File: config.mk
export PLATFORM = asap7
export DESIGN_NAME = axi_lite_cmd_master
export DESIGN_NICKNAME = d
export VERILOG_FILES = /design/src/rtl/axi_lite_cmd_master_pkg.sv /design/src/rtl/axi_lite_cmd_timeout.sv /design/src/rtl/axi_lite_cmd_master.sv
export SDC_FILE = /design/constraint.sdc
export NUM_CORES = 1
export LEC_CHECK = 0
export BUFFER_PORTS_ARGS = -buffer_cell BUFx3_ASAP7_75t_R
export CORE_MARGIN = 2
export CORE_UTILIZATION = 51
export CORNER = TC
export CTS_BUF_LIST = BUFx8_ASAP7_75t_R
export DETAILED_ROUTE_END_ITERATION = 12
export PLACE_DENSITY_LB_ADDON = 0.12
export SLEW_MARGIN = 0
export SYNTH_ARGS = -nofsm -noshare
export SYNTH_HDL_FRONTEND = slang
export SYNTH_SLANG_ARGS = --single-unit
File: constraint.sdc
# times in ps, capacitances in fF
create_clock -name axi_aclk -period 915 [get_ports axi_aclk]
set_input_delay 91.5 -clock axi_aclk [delete_from_list [all_inputs] [get_ports axi_aclk]]
set_output_delay 91.5 -clock axi_aclk [all_outputs]
set_load 2 [all_outputs]
File: src/rtl/axi_lite_cmd_master_pkg.sv
// Shared types and constants for the AXI4-Lite command master.
package axi_lite_cmd_master_pkg;

  typedef enum logic [2:0] {
    IDLE,
    WR_REQ,
    WR_RESP,
    RD_REQ,
    RD_RESP,
    RSP
  } state_t;

  localparam logic [1:0] RESP_OKAY   = 2'b00;
  localparam logic [1:0] RESP_EXOKAY = 2'b01;
  localparam logic [1:0] RESP_SLVERR = 2'b10;
  localparam logic [1:0] RESP_DECERR = 2'b11;

  // Width needed to hold 0..limit; a disabled timeout (limit 0) still gets one bit.
  function automatic int unsigned cnt_width(input int unsigned limit);
    return (limit == 0) ? 1 : $clog2(limit + 1);
  endfunction

endpackage

File: src/rtl/axi_lite_cmd_timeout.sv
// Transaction watchdog: up-counter with synchronous clear (load of zero) and enable.
module axi_lite_cmd_timeout
  import axi_lite_cmd_master_pkg::*;
#(
  parameter int unsigned LIMIT = 1024,
  parameter int unsigned WIDTH = cnt_width(LIMIT)
) (
  input  logic clk,
  input  logic rst,
  input  logic clr,
  input  logic en,
  output logic expired
);

  localparam logic [WIDTH-1:0] LAST = WIDTH'((LIMIT == 0) ? 0 : LIMIT - 1);

  logic [WIDTH-1:0] count;

  always_ff @(posedge clk or posedge rst) begin
    if (rst) begin
      count <= '0;
    end else if (clr) begin
      count <= '0;
    end else if (en) begin
      count <= count + WIDTH'(1);
    end
  end

  // Fires during the LIMIT-th enabled cycle so the abort lands on that edge.
  assign expired = (LIMIT != 0) && en && (count == LAST);

endmodule

File: src/rtl/axi_lite_cmd_master.sv
// AXI4-Lite initiator: one single-beat command in flight, with watchdog-forced response.
module axi_lite_cmd_master
  import axi_lite_cmd_master_pkg::*;
#(
  parameter int unsigned ADDR_WIDTH     = 32,
  parameter int unsigned TIMEOUT_CYCLES = 1024,
  parameter logic [2:0]  AXI_PROT       = 3'b000
) (
  input  logic                  axi_aclk,
  input  logic                  axi_areset,
  input  logic                  cmd_valid,
  output logic                  cmd_ready,
  input  logic                  cmd_write,
  input  logic [ADDR_WIDTH-1:0] cmd_addr,
  input  logic [31:0]           cmd_wdata,
  input  logic [3:0]            cmd_wstrb,
  output logic                  rsp_valid,
  input  logic                  rsp_ready,
  output logic [31:0]           rsp_rdata,
  output logic [1:0]            rsp_resp,
  output logic                  rsp_timeout,
  output logic                  m_axi_awvalid,
  input  logic                  m_axi_awready,
  output logic [ADDR_WIDTH-1:0] m_axi_awaddr,
  output logic [2:0]            m_axi_awprot,
  output logic                  m_axi_wvalid,
  input  logic                  m_axi_wready,
  output logic [31:0]           m_axi_wdata,
  output logic [3:0]            m_axi_wstrb,
  input  logic                  m_axi_bvalid,
  output logic                  m_axi_bready,
  input  logic [1:0]            m_axi_bresp,
  output logic                  m_axi_arvalid,
  input  logic                  m_axi_arready,
  output logic [ADDR_WIDTH-1:0] m_axi_araddr,
  output logic [2:0]            m_axi_arprot,
  input  logic                  m_axi_rvalid,
  output logic                  m_axi_rready,
  input  logic [31:0]           m_axi_rdata,
  input  logic [1:0]            m_axi_rresp
);

  state_t state;
  logic   cmd_hs;
  logic   cnt_en;
  logic   timeout_hit;
  logic   resp_beat;
  logic   aw_done;
  logic   w_done;

  assign m_axi_awprot = AXI_PROT;
  assign m_axi_arprot = AXI_PROT;

  assign cmd_hs    = cmd_valid && cmd_ready;
  assign cnt_en    = (state == WR_REQ) || (state == WR_RESP) ||
                     (state == RD_REQ) || (state == RD_RESP);
  assign resp_beat = (m_axi_bvalid && m_axi_bready) || (m_axi_rvalid && m_axi_rready);
  assign aw_done   = !m_axi_awvalid || m_axi_awready;
  assign w_done    = !m_axi_wvalid  || m_axi_wready;

  axi_lite_cmd_timeout #(
    .LIMIT (TIMEOUT_CYCLES),
    .WIDTH (cnt_width(TIMEOUT_CYCLES))
  ) u_timeout (
    .clk     (axi_aclk),
    .rst     (axi_areset),
    .clr     (cmd_hs),
    .en      (cnt_en),
    .expired (timeout_hit)
  );

  always_ff @(posedge axi_aclk or posedge axi_areset) begin
    if (axi_areset) begin
      state         <= IDLE;
      cmd_ready     <= 1'b0;
      m_axi_awvalid <= 1'b0;
      m_axi_wvalid  <= 1'b0;
      m_axi_bready  <= 1'b0;
      m_axi_arvalid <= 1'b0;
      m_axi_rready  <= 1'b0;
      m_axi_awaddr  <= '0;
      m_axi_araddr  <= '0;
      m_axi_wdata   <= '0;
      m_axi_wstrb   <= '0;
      rsp_valid     <= 1'b0;
      rsp_rdata     <= '0;
      rsp_resp      <= RESP_OKAY;
      rsp_timeout   <= 1'b0;
    end else if (timeout_hit && !resp_beat) begin
      // A B/R beat on the expiry cycle wins; otherwise abandon the bus transaction.
      m_axi_awvalid <= 1'b0;
      m_axi_wvalid  <= 1'b0;
      m_axi_bready  <= 1'b0;
      m_axi_arvalid <= 1'b0;
      m_axi_rready  <= 1'b0;
      rsp_valid     <= 1'b1;
      rsp_rdata     <= '0;
      rsp_resp      <= RESP_SLVERR;
      rsp_timeout   <= 1'b1;
      state         <= RSP;
    end else begin
      case (state)
        IDLE: begin
          cmd_ready <= 1'b1;
          if (cmd_hs) begin
            cmd_ready <= 1'b0;
            if (cmd_write) begin
              m_axi_awvalid <= 1'b1;
              m_axi_wvalid  <= 1'b1;
              m_axi_awaddr  <= cmd_addr;
              m_axi_wdata   <= cmd_wdata;
              m_axi_wstrb   <= cmd_wstrb;
              state         <= WR_REQ;
            end else begin
              m_axi_arvalid <= 1'b1;
              m_axi_araddr  <= cmd_addr;
              state         <= RD_REQ;
            end
          end
        end
        WR_REQ: begin
          if (m_axi_awvalid && m_axi_awready) m_axi_awvalid <= 1'b0;
          if (m_axi_wvalid && m_axi_wready)   m_axi_wvalid  <= 1'b0;
          if (aw_done && w_done) begin
            m_axi_bready <= 1'b1;
            state        <= WR_RESP;
          end
        end
        WR_RESP: begin
          if (m_axi_bvalid) begin
            m_axi_bready <= 1'b0;
            rsp_valid    <= 1'b1;
            rsp_rdata    <= '0;
            rsp_resp     <= m_axi_bresp;
            rsp_timeout  <= 1'b0;
            state        <= RSP;
          end
        end
        RD_REQ: begin
          if (m_axi_arready) begin
            m_axi_arvalid <= 1'b0;
            m_axi_rready  <= 1'b1;
            state         <= RD_RESP;
          end
        end
        RD_RESP: begin
          if (m_axi_rvalid) begin
            m_axi_rready <= 1'b0;
            rsp_valid    <= 1'b1;
            rsp_rdata    <= m_axi_rdata;
            rsp_resp     <= m_axi_rresp;
            rsp_timeout  <= 1'b0;
            state        <= RSP;
          end
        end
        RSP: begin
          if (rsp_ready) begin
            rsp_valid <= 1'b0;
            cmd_ready <= 1'b1;
            state     <= IDLE;
          end
        end
        default: state <= IDLE;
      endcase
    end
  end

endmodule

==> qor.yml, run 1 <==
status: "finished clean"
top_usage_layer: "M2"
dpl-instance-area_sq_um: 133
use_m3: 0.149
cts_tree: "done"
period_share: 0.488
worstSetupPathType: "reg2reg"
grt_util_m2: 0.196
yosysSeqAreaShare: 0.570
die_y_um: 18.3
design_area_sq_um: 138
synthFlopType: "DFFASRHQNx1"
internal-power_mw: 0.648
ys_types: 37
final_common_cell: "BUFx3"
tightestPinTransition_ps: 285
max_freq_mhz: 2240
rsz0062_at_grt: "false"
drtPass1Iterations: 3
wl_m3_um: 1030
min_from: "m_axi_rdata[30]"
drc: 0
crit_path_max_incr_delay_ps: 109
holdPathEnd: "rsp_rdata[30]$_DFFE_PP0P_"
cp_data_required_time_ps: 959
clockPowerShare: 0.149
gp_congestion: 0.555
power_leakage_nw: 100
worst_slack_ps: 469
wl_m2_um: 889
rr_worst_depth: 6
area_growth_pct: 32.6
ctsHtreeMaxLevel: 4
io_pins: 262
skew_ps: 5.05
num_antenna_cells: 0
seqPwrFrac: 0.382
relSlewSlack: 0.108
antenna_left: 0
finalCriticalPeriod_ps: 446
die_area_sq_um: 334
hold_viol: 0
port_buffers: 255
worstHoldPathType: "in2reg"
ir_worst_vdd_v: 0.00185
vias: 7400
wl_per_cell_um: 2.05
multi_input_area_sq_um: 34.5
fin_nets: 1194
routed_wl_um: 2450
track_usage: 0.0889
n_fill_cell: 1109
postCtsHoldBufs: 0
cp-start-kind: "register"
cts.clk_slew.worst_paths_ps: 19
r2r-end: "m_axi_araddr[29]$_DFFE_PP0P_"
switching_share: 0.350
critPathMaxFanout: 38
core.rowCount: 52
final_cell_mix: "BUFx3 (258), DFFASRHQNx1 (156), TIEHIx1 (156)"
synth-warning-count: 1
slowest_stage: "OR3x1"
ys_ff_latch: 156
seqCellArea_sq_um: 59.1
place_ws_ps: 470
async_flop_share: 1.00
r2r_start: "state[1]$_DFFE_PP0P_"
drive_gt1_frac: 0.414
clock_path_buffers: 2
die_x_um: 18.3
syn_area_sq_um: 104
grt_pass1_wl_um: 3810
cts_buffers: 17
grt_max_degree: 109
cts_resized: 0
p_sw_mw: 0.349
avgViaCountPerCell: 6.18
wl_m4_um: 347
p_comb_frac: 0.470
use_m4: 0.0549
initial_core_util: 0.520
core_sq_um: 199
setup_viol: 0
critical_path_arrival_ps: 490
syn-instance-count: 682
grt_pass1_vias: 6713
post-cts-setup-buffer-count: 0
clock-sinks: 156
p_per_area_nw_per_um2: 7250
max_cap_viol_count: 0
drt-initial-drc-count: 148
syn_avg_cell_area_sq_um: 0.152
min_path_cells: 2
hpwl_um: 1890
reg2reg_slack_ps: 469
grt_overflow: 0
clock_latency_ps: 64
slew_violations: 0
critPathCaptureType: "register"
root_buffer: "BUFx8"
tns_ps: 0
worstPathCellList: "INVx1 > OR2x2 > OR3x1 > BUFx3 > NAND2x1 > OA21x2"
==> routing by layer <==
layer  part of all wire  vias to the layer above
M5                0.075                        0
M3                 0.42                      529
M2                 0.36                     3927
M6                    0                        0
M7                    0                        -
M1                    -                     2768
M4                 0.14                      176
==> power by group through the flow <==
stage	Combinational, mW	Sequential (mW)	Clock [mW]
after floorplan	0.314	0.376	0
after global placement	0.468	0.385	0
after detailed placement	0.472	0.385	0
after CTS	0.473	0.381	0.151
after global routing	0.492	0.386	0.158
final	0.468	0.381	0.148
==> layout make-up <==
| cell class | instances | area share |
|---|---|---|
| Clock buffer | 17 | 0.0216 |
| Timing Repair Buffer | 259 | 0.165 |
| Tap cell | 104 | 0.0220 |
| Clock inverter | 15 | 0.0104 |
| Inverter | 152 | 0.0486 |
| Sequential cell | 156 | 0.430 |
| Tie cell | 162 | 0.0515 |
| Multi-Input combinational cell | 332 | 0.251 |
==> registers in the layout (all words and copies together), names as in the netlist <==
register / flops
m_axi_awvalid: 1
u_timeout.count: 11
rsp_timeout: 1
rsp_rdata: 32
m_axi_rready: 1
m_axi_arvalid: 1
state: 3
m_axi_wvalid: 1
m_axi_wdata: 32
m_axi_awaddr: 32
rsp_resp: 2
cmd_ready: 1
rsp_valid: 1
m_axi_wstrb: 4
m_axi_bready: 1
m_axi_araddr: 32
==> synth_stat cells, types with 2 or more instances <==
cell,instances,area [sq um]
AOI21x1,4,0.467
NAND2x1,106,9.27
OR5x1,2,0.233
NOR3x1,2,0.321
OR3x1,9,0.787
BUFx2,28,2.04
AND4x1,3,0.306
OA22x2,2,0.292
NOR2x1,3,0.262
AO221x1,2,0.292
AND2x2,7,0.612
OR4x1,4,0.408
AO22x2,30,4.37
AO32x1,4,0.467
BUFx3,8,0.700
OR2x2,2,0.175
BUFx6f,4,0.583
AO21x1,10,0.875
OA211x2,4,0.467
AND3x1,9,0.787
AO22x1,2,0.262
INVx1,152,6.65
XOR2x2,2,0.321
DFFASRHQNx1,156,59.1
OAI21x1,9,1.05
XNOR2x2,4,0.642
OA21x2,104,10.6
==> cells by family after synthesis <==
| kind of cell | Yosys count | synth area share |
|---|---|---|
| AOI/OAI and AO/OA | 175 | 0.192 |
| xor gates and xnor gates | 6 | 0.00928 |
| buffers and inverters | 192 | 0.0961 |
| DFF | 156 | 0.570 |
| other | 2 | 0.000843 |
| and+or+nand+nor | 151 | 0.132 |
==> worst max-delay path: cells and delay by family (launching register included) <==
kind            cells  cell delay, ps
compound gates      1              25
buf+inv             2             128
flops               1              88
simple gates        3             169
==> per-stage QoR <==
stage / utilization / cells / power, mW / hold WS, ps
after floorplan: - / 842 / 0.690 / 55.2
after global placement: 0.668 / 1165 / 0.853 / 57.2
after detailed placement: 0.668 / 1165 / 0.857 / 57.7
after CTS: 0.690 / 1197 / 1.00 / 41.8
after global routing: 0.690 / 1197 / 1.04 / 38.3
final: 0.690 / 1197 / 0.998 / 43.3
==> how the worst max path moves through the flow <==
stage                              start                      endpoint  cells after the start
detailed placement             cmd_valid  m_axi_araddr[31]$_DFFE_PP0P_                      5
CTS                 state[1]$_DFFE_PP0P_  m_axi_araddr[29]$_DFFE_PP0P_                      6
global route        state[1]$_DFFE_PP0P_  m_axi_araddr[28]$_DFFE_PP0P_                      6
global placement               cmd_valid   m_axi_araddr[2]$_DFFE_PP0P_                      5
floorplan                     axi_areset         cmd_ready$_DFFE_PP0P_                      1
finish              state[1]$_DFFE_PP0P_  m_axi_araddr[29]$_DFFE_PP0P_                      6
(Power assumes the default switching activity.)
==> run 2, diff against run 1 <==
==> constraint.sdc (replaced) <==
# times in ps, capacitances in fF
create_clock -name axi_aclk -period 430 [get_ports axi_aclk]
set_input_delay 43 -clock axi_aclk [delete_from_list [all_inputs] [get_ports axi_aclk]]
set_output_delay 43 -clock axi_aclk [all_outputs]
set_load 2 [all_outputs]
==> run 2 against run 1 <==
Cell area up 7.0%; via count up 9.2%; worst hold slack worse by 38 ps; power up 120%; non-clock buffer count up 108; worst setup slack worse by 400 ps; die area unchanged; clock power up 130%; sequential share of layout area down 2.8 points; largest power group unchanged; sequential power up 110%; first-iteration DRC count down 14%.
==> qor.yml, run 2 (same netlist as run 1, synthesis figures left out) <==
status: "finished clean"
hold_viol: 0
relSlewSlack: 0.313
final_core_util: 0.739
ir_worst_vdd_v: 0.00461
grt_max_degree: 71
finalCriticalPeriod_ps: 362
tightestPinTransition_ps: 220
track_usage: 0.0947
root_buffer: "BUFx8"
clock_latency_ps: 65
cts_tree: "done"
port_buffers: 255
drt-initial-drc-count: 127
core.rowCount: 52
cts.clk_slew.worst_paths_ps: 19
post-cts-setup-buffer-count: 0
wl_m4_um: 343
final_cell_mix: "BUFx3 (262), DFFASRHQNx1 (156), TIEHIx1 (156)"
critical_path_arrival_ps: 419
worstPathCellList: "AND2x4 > XNOR2x2 > AND4x1 > NOR2x2 > AO22x2"
die_y_um: 18.3
cp-start-kind: "register"
num_antenna_cells: 0
n_fill_cell: 1015
rsz0062_at_grt: "false"
design_area_sq_um: 147
tns_ps: 0
clock-sinks: 156
dpl-instance-area_sq_um: 134
period_share: 0.841
max_freq_mhz: 2760
p_per_area_nw_per_um2: 14800
wl_m2_um: 925
place_ws_ps: 82.2
setup_viol: 0
critPathMaxFanout: 35
hpwl_um: 1950
fin_nets: 1302
gp_congestion: 0.550
final_common_cell: "BUFx3"
fin_hold_ws_ps: 5.27
drc: 0
antenna_left: 0
worstHoldPathType: "in2reg"
clock_path_buffers: 2
worstSetupPathType: "reg2reg"
grt_pass1_wl_um: 4080
crit_path_max_incr_delay_ps: 95
die_x_um: 18.3
initial_core_util: 0.520
grt_pass1_vias: 7336
drtPass1Iterations: 4
drive_gt1_frac: 0.468
slowest_stage: "DFFASRHQNx1"
skew_ps: 4.73
vias: 8079
cp_data_required_time_ps: 488
area_growth_pct: 42.0
grt_overflow: 0
worst_slack_ps: 68.3
max_cap_viol_count: 0
wl_m3_um: 1210
wl_per_cell_um: 2.02
slew_violations: 0
ctsHtreeMaxLevel: 4
avgViaCountPerCell: 6.19
critPathCaptureType: "register"
cts_buffers: 17
core_sq_um: 199
routed_wl_um: 2630
io_pins: 262
power_leakage_nw: 110
die_area_sq_um: 334
## run 2: cell count changes in the layout (fill, tap and decap cells not counted), moves of 2 or more
cell and delta:
BUFx2 +101, BUFx3 +4, CKINVDCx5p33 +4, INVx3 -4, BUFx10 +2, INVx1 -2
## run 2: worst paths after layout
| check | startpoint | end | slack [ps] | cells after the start |
|---|---|---|---|---|
| max | state[0]$_DFFE_PP0P_ | rsp_rdata[13]$_DFFE_PP0P_ | 68 | 5 |
| min | m_axi_wready | m_axi_wvalid$_DFFE_PP0P_ | 5 | 3 |
| max reg2reg | state[0]$_DFFE_PP0P_ | rsp_rdata[13]$_DFFE_PP0P_ | 68 | 5 |
| min reg2reg | rsp_valid$_DFFE_PP0P_ | rsp_valid$_DFFE_PP0P_ | 57 | 1 |
| max in group asynchronous | axi_areset | m_axi_wdata[30]$_DFFE_PP0P_ | 268 | 4 |
| min in group asynchronous | axi_areset | m_axi_wdata[9]$_DFFE_PP0P_ | 9 | 3 |
## run 2: routing by layer
layer  vias up  track usage
M3         626        0.175
M2        4299        0.210
M4         168       0.0478
M7           -            0
M6           0            0
M1        2984            -
M5           2       0.0355
## run 2: layout make-up
type | count | area, sq um | share of cell area
clock buffers | 17 | 2.97 | 0.0202
clock inverters | 15 | 2.81 | 0.0191
inverters | 152 | 6.69 | 0.0454
multi-input cells | 332 | 34.5 | 0.235
flip-flops and latches | 156 | 59.1 | 0.402
well taps | 104 | 3.03 | 0.0206
tie cells | 162 | 7.09 | 0.0481
repair buffers | 367 | 31.0 | 0.210
## run 2: worst max-delay path: cells and delay by family, from the launching register on
family	cells	cell delay, ps
flops	1	95
compound gates	1	45
simple gates	3	169
xor+xnor	1	32
## run 2: per-stage QoR
step           power [mW]  std cells
3_3_place_gp         1.82       1172
5_1_grt              2.25       1305
3_5_place_dp         1.83       1172
6_report             2.18       1305
2_1_floorplan        1.47        842
4_1_cts              2.19       1304
## run 2: what timing repair did
action | 4_1_cts | 5_1_grt
hold buffers | 100 | 1
endpoints found under the setup margin | 0 | 0
hold endpoints to repair | 131 | 3
resized for setup | 0 | 0
## run 2: where the power goes
group / internal [mW] / switching [mW] / total [mW]
registers: 0.681 / 0.126 / 0.807
logic: 0.564 / 0.465 / 1.03
clock network: 0.156 / 0.186 / 0.342
==> run 3, diff against run 2 <==
--- a/config.mk
+++ b/config.mk
@@ -7,7 +7,7 @@
 export LEC_CHECK = 0
 export BUFFER_PORTS_ARGS = -buffer_cell BUFx3_ASAP7_75t_R
 export CORE_MARGIN = 2
-export CORE_UTILIZATION = 51
+export CORE_UTILIZATION = 48
 export CORNER = TC
 export CTS_BUF_LIST = BUFx8_ASAP7_75t_R
 export DETAILED_ROUTE_END_ITERATION = 12
==> constraint.sdc (replaced) <==
# times in ps, capacitances in fF
create_clock -name axi_aclk -period 330 [get_ports axi_aclk]
set_input_delay 33 -clock axi_aclk [delete_from_list [all_inputs] [get_ports axi_aclk]]
set_output_delay 33 -clock axi_aclk [all_outputs]
set_load 2 [all_outputs]
==> run 3 against run 2 <==
Routed wire length up 0.38%; cell area up 1.2%; via count up 1.7%; final cell count up 2.4%; sequential cell count unchanged; count of clock-buffer cells in the layout unchanged; die area up 4.9%; critical path type unchanged.
==> qor.yml, run 3 (same netlist as run 1, synthesis figures left out) <==
max_freq_mhz: 3080
p_per_area_nw_per_um2: 19100
die_area_sq_um: 350
track_usage: 0.0889
power_leakage_nw: 113
hpwl_um: 1960
die_y_um: 18.7
r2r-end: "rsp_rdata[12]$_DFFE_PP0P_"
critical_path_arrival_ps: 381
die_x_um: 18.7
num_antenna_cells: 0
finalCriticalPeriod_ps: 325
drt-initial-drc-count: 217
final_cell_mix: "BUFx3 (268), DFFASRHQNx1 (156), TIEHIx1 (156)"
skew_ps: 4.98
wl_per_cell_um: 1.98
p_comb_frac: 0.481
avgViaCountPerCell: 6.15
gp_congestion: 0.557
power_mw: 2.84
n_fill_cell: 1046
setup_viol: 0
grt_max_degree: 83
cts_tree: "done"
grt_pass1_vias: 7425
design_area_sq_um: 149
cp_data_required_time_ps: 386
io_pins: 262
cts_buffers: 17
ctsHtreeMaxLevel: 4
ir_worst_vdd_v: 0.00529
tns_ps: 0
area_growth_pct: 43.7
grt_pass1_wl_um: 3970
drc: 0
multi_input_area_sq_um: 34.7
final_common_cell: "BUFx3"
rr_worst_depth: 5
cts.clk_slew.worst_paths_ps: 19
grt_overflow: 0
slew_violations: 0
vias: 8217
switching_share: 0.353
clockPowerShare: 0.151
clock-sinks: 156
reg2reg_slack_ps: 5
max_cap_viol_count: 0
dpl-instance-area_sq_um: 135
p_sw_mw: 1.00
cp-start-kind: "register"
core.rowCount: 53
critPathMaxFanout: 32
routed_wl_um: 2640
crit_path_max_incr_delay_ps: 70
slowest_stage: "DFFASRHQNx1"
port_buffers: 255
status: "finished clean"
clock_latency_ps: 64
drive_gt1_frac: 0.482
worst_slack_ps: 5.00
critPathCaptureType: "register"
seqPwrFrac: 0.367
antenna_left: 0
seqCellArea_sq_um: 59.1
relSlewSlack: 0.427
fin_nets: 1331
worstSetupPathType: "reg2reg"
core_sq_um: 209
internal-power_mw: 1.84
initial_core_util: 0.495
drtPass1Iterations: 3
hold_viol: 0
place_ws_ps: 15.2
clock_path_buffers: 2
r2r_start: "u_timeout.count[5]$_DFFE_PP0P_"
root_buffer: "BUFx8"
worstPathCellList: "OR3x2 > OR3x1 > OR5x1 > AND3x2 > AO22x2"
worstHoldPathType: "in2async"
tightestPinTransition_ps: 183
period_share: 0.985
post-cts-setup-buffer-count: 0
## run 3: changes by cell type in the layout (fill, tap and decap cells not counted), sizes merged
cell,before,now
INV,161,165
BUF,384,413
CKINVDC,6,2
## run 3: how the worst max path moves through the flow
| stage | startpoint | end | slack [ps] | cells after the start |
|---|---|---|---|---|
| after global placement | u_timeout.count[5]$_DFFE_PP0P_ | rsp_rdata[4]$_DFFE_PP0P_ | 18 | 5 |
| final | u_timeout.count[5]$_DFFE_PP0P_ | rsp_rdata[12]$_DFFE_PP0P_ | 5 | 5 |
| after CTS | u_timeout.count[5]$_DFFE_PP0P_ | rsp_rdata[12]$_DFFE_PP0P_ | 12 | 5 |
| after floorplan | u_timeout.count[4]$_DFFE_PP0P_ | rsp_rdata[0]$_DFFE_PP0P_ | 38 | 6 |
| after global routing | state[0]$_DFFE_PP0P_ | m_axi_wdata[30]$_DFFE_PP0P_ | -8 | 7 |
| after detailed placement | u_timeout.count[5]$_DFFE_PP0P_ | rsp_rdata[5]$_DFFE_PP0P_ | 15 | 5 |
## run 3: repair_timing
action,CTS,global route
gates resized for setup,0,3
hold buffers,104,20
setup endpoints to repair,0,25
hold endpoints to repair,150,20
## run 3: area by class of cell
| cell class | count | area share |
|---|---|---|
| clock buffer | 17 | 0.0200 |
| clock inverter | 15 | 0.0124 |
| inverter | 152 | 0.0449 |
| multi-input combinational | 332 | 0.233 |
| sequential | 156 | 0.397 |
| tap | 106 | 0.0207 |
| tie | 162 | 0.0475 |
| timing repair buffer | 396 | 0.225 |
## run 3: power groups by stage
stage	Clock (mW)	Combinational [mW]	Sequential, mW
final	0.430	1.37	1.04
after floorplan	0	0.871	1.04
after global routing	0.454	1.43	1.06
after CTS	0.437	1.37	1.04
after global placement	0	1.33	1.05
after detailed placement	0	1.34	1.05
## run 3: through the flow
step / instances / hold WS, ps / utilization
after global routing: 1336 / 0.0676 / 0.712
after global placement: 1180 / 54.7 / 0.645
after floorplan: 842 / 39.4 / -
after detailed placement: 1180 / 54.8 / 0.645
final: 1336 / 1.28 / 0.712
after CTS: 1316 / 0.0854 / 0.704
## run 3: worst max-delay path, delay by kind of cell, from the launching register on
family | cells | cell delay, ps
DFF | 1 | 70
and+or+nand+nor | 4 | 186
AOI/OAI and AO/OA | 1 | 49
## run 3: per-layer routing
| metal | routed length, um | global-route usage |
|---|---|---|
| M7 | 0 | 0 |
| M6 | 0 | 0 |
| M5 | 173 | 0.0349 |
| M4 | 387 | 0.0457 |
| M2 | 895 | 0.195 |
| M3 | 1190 | 0.165 |
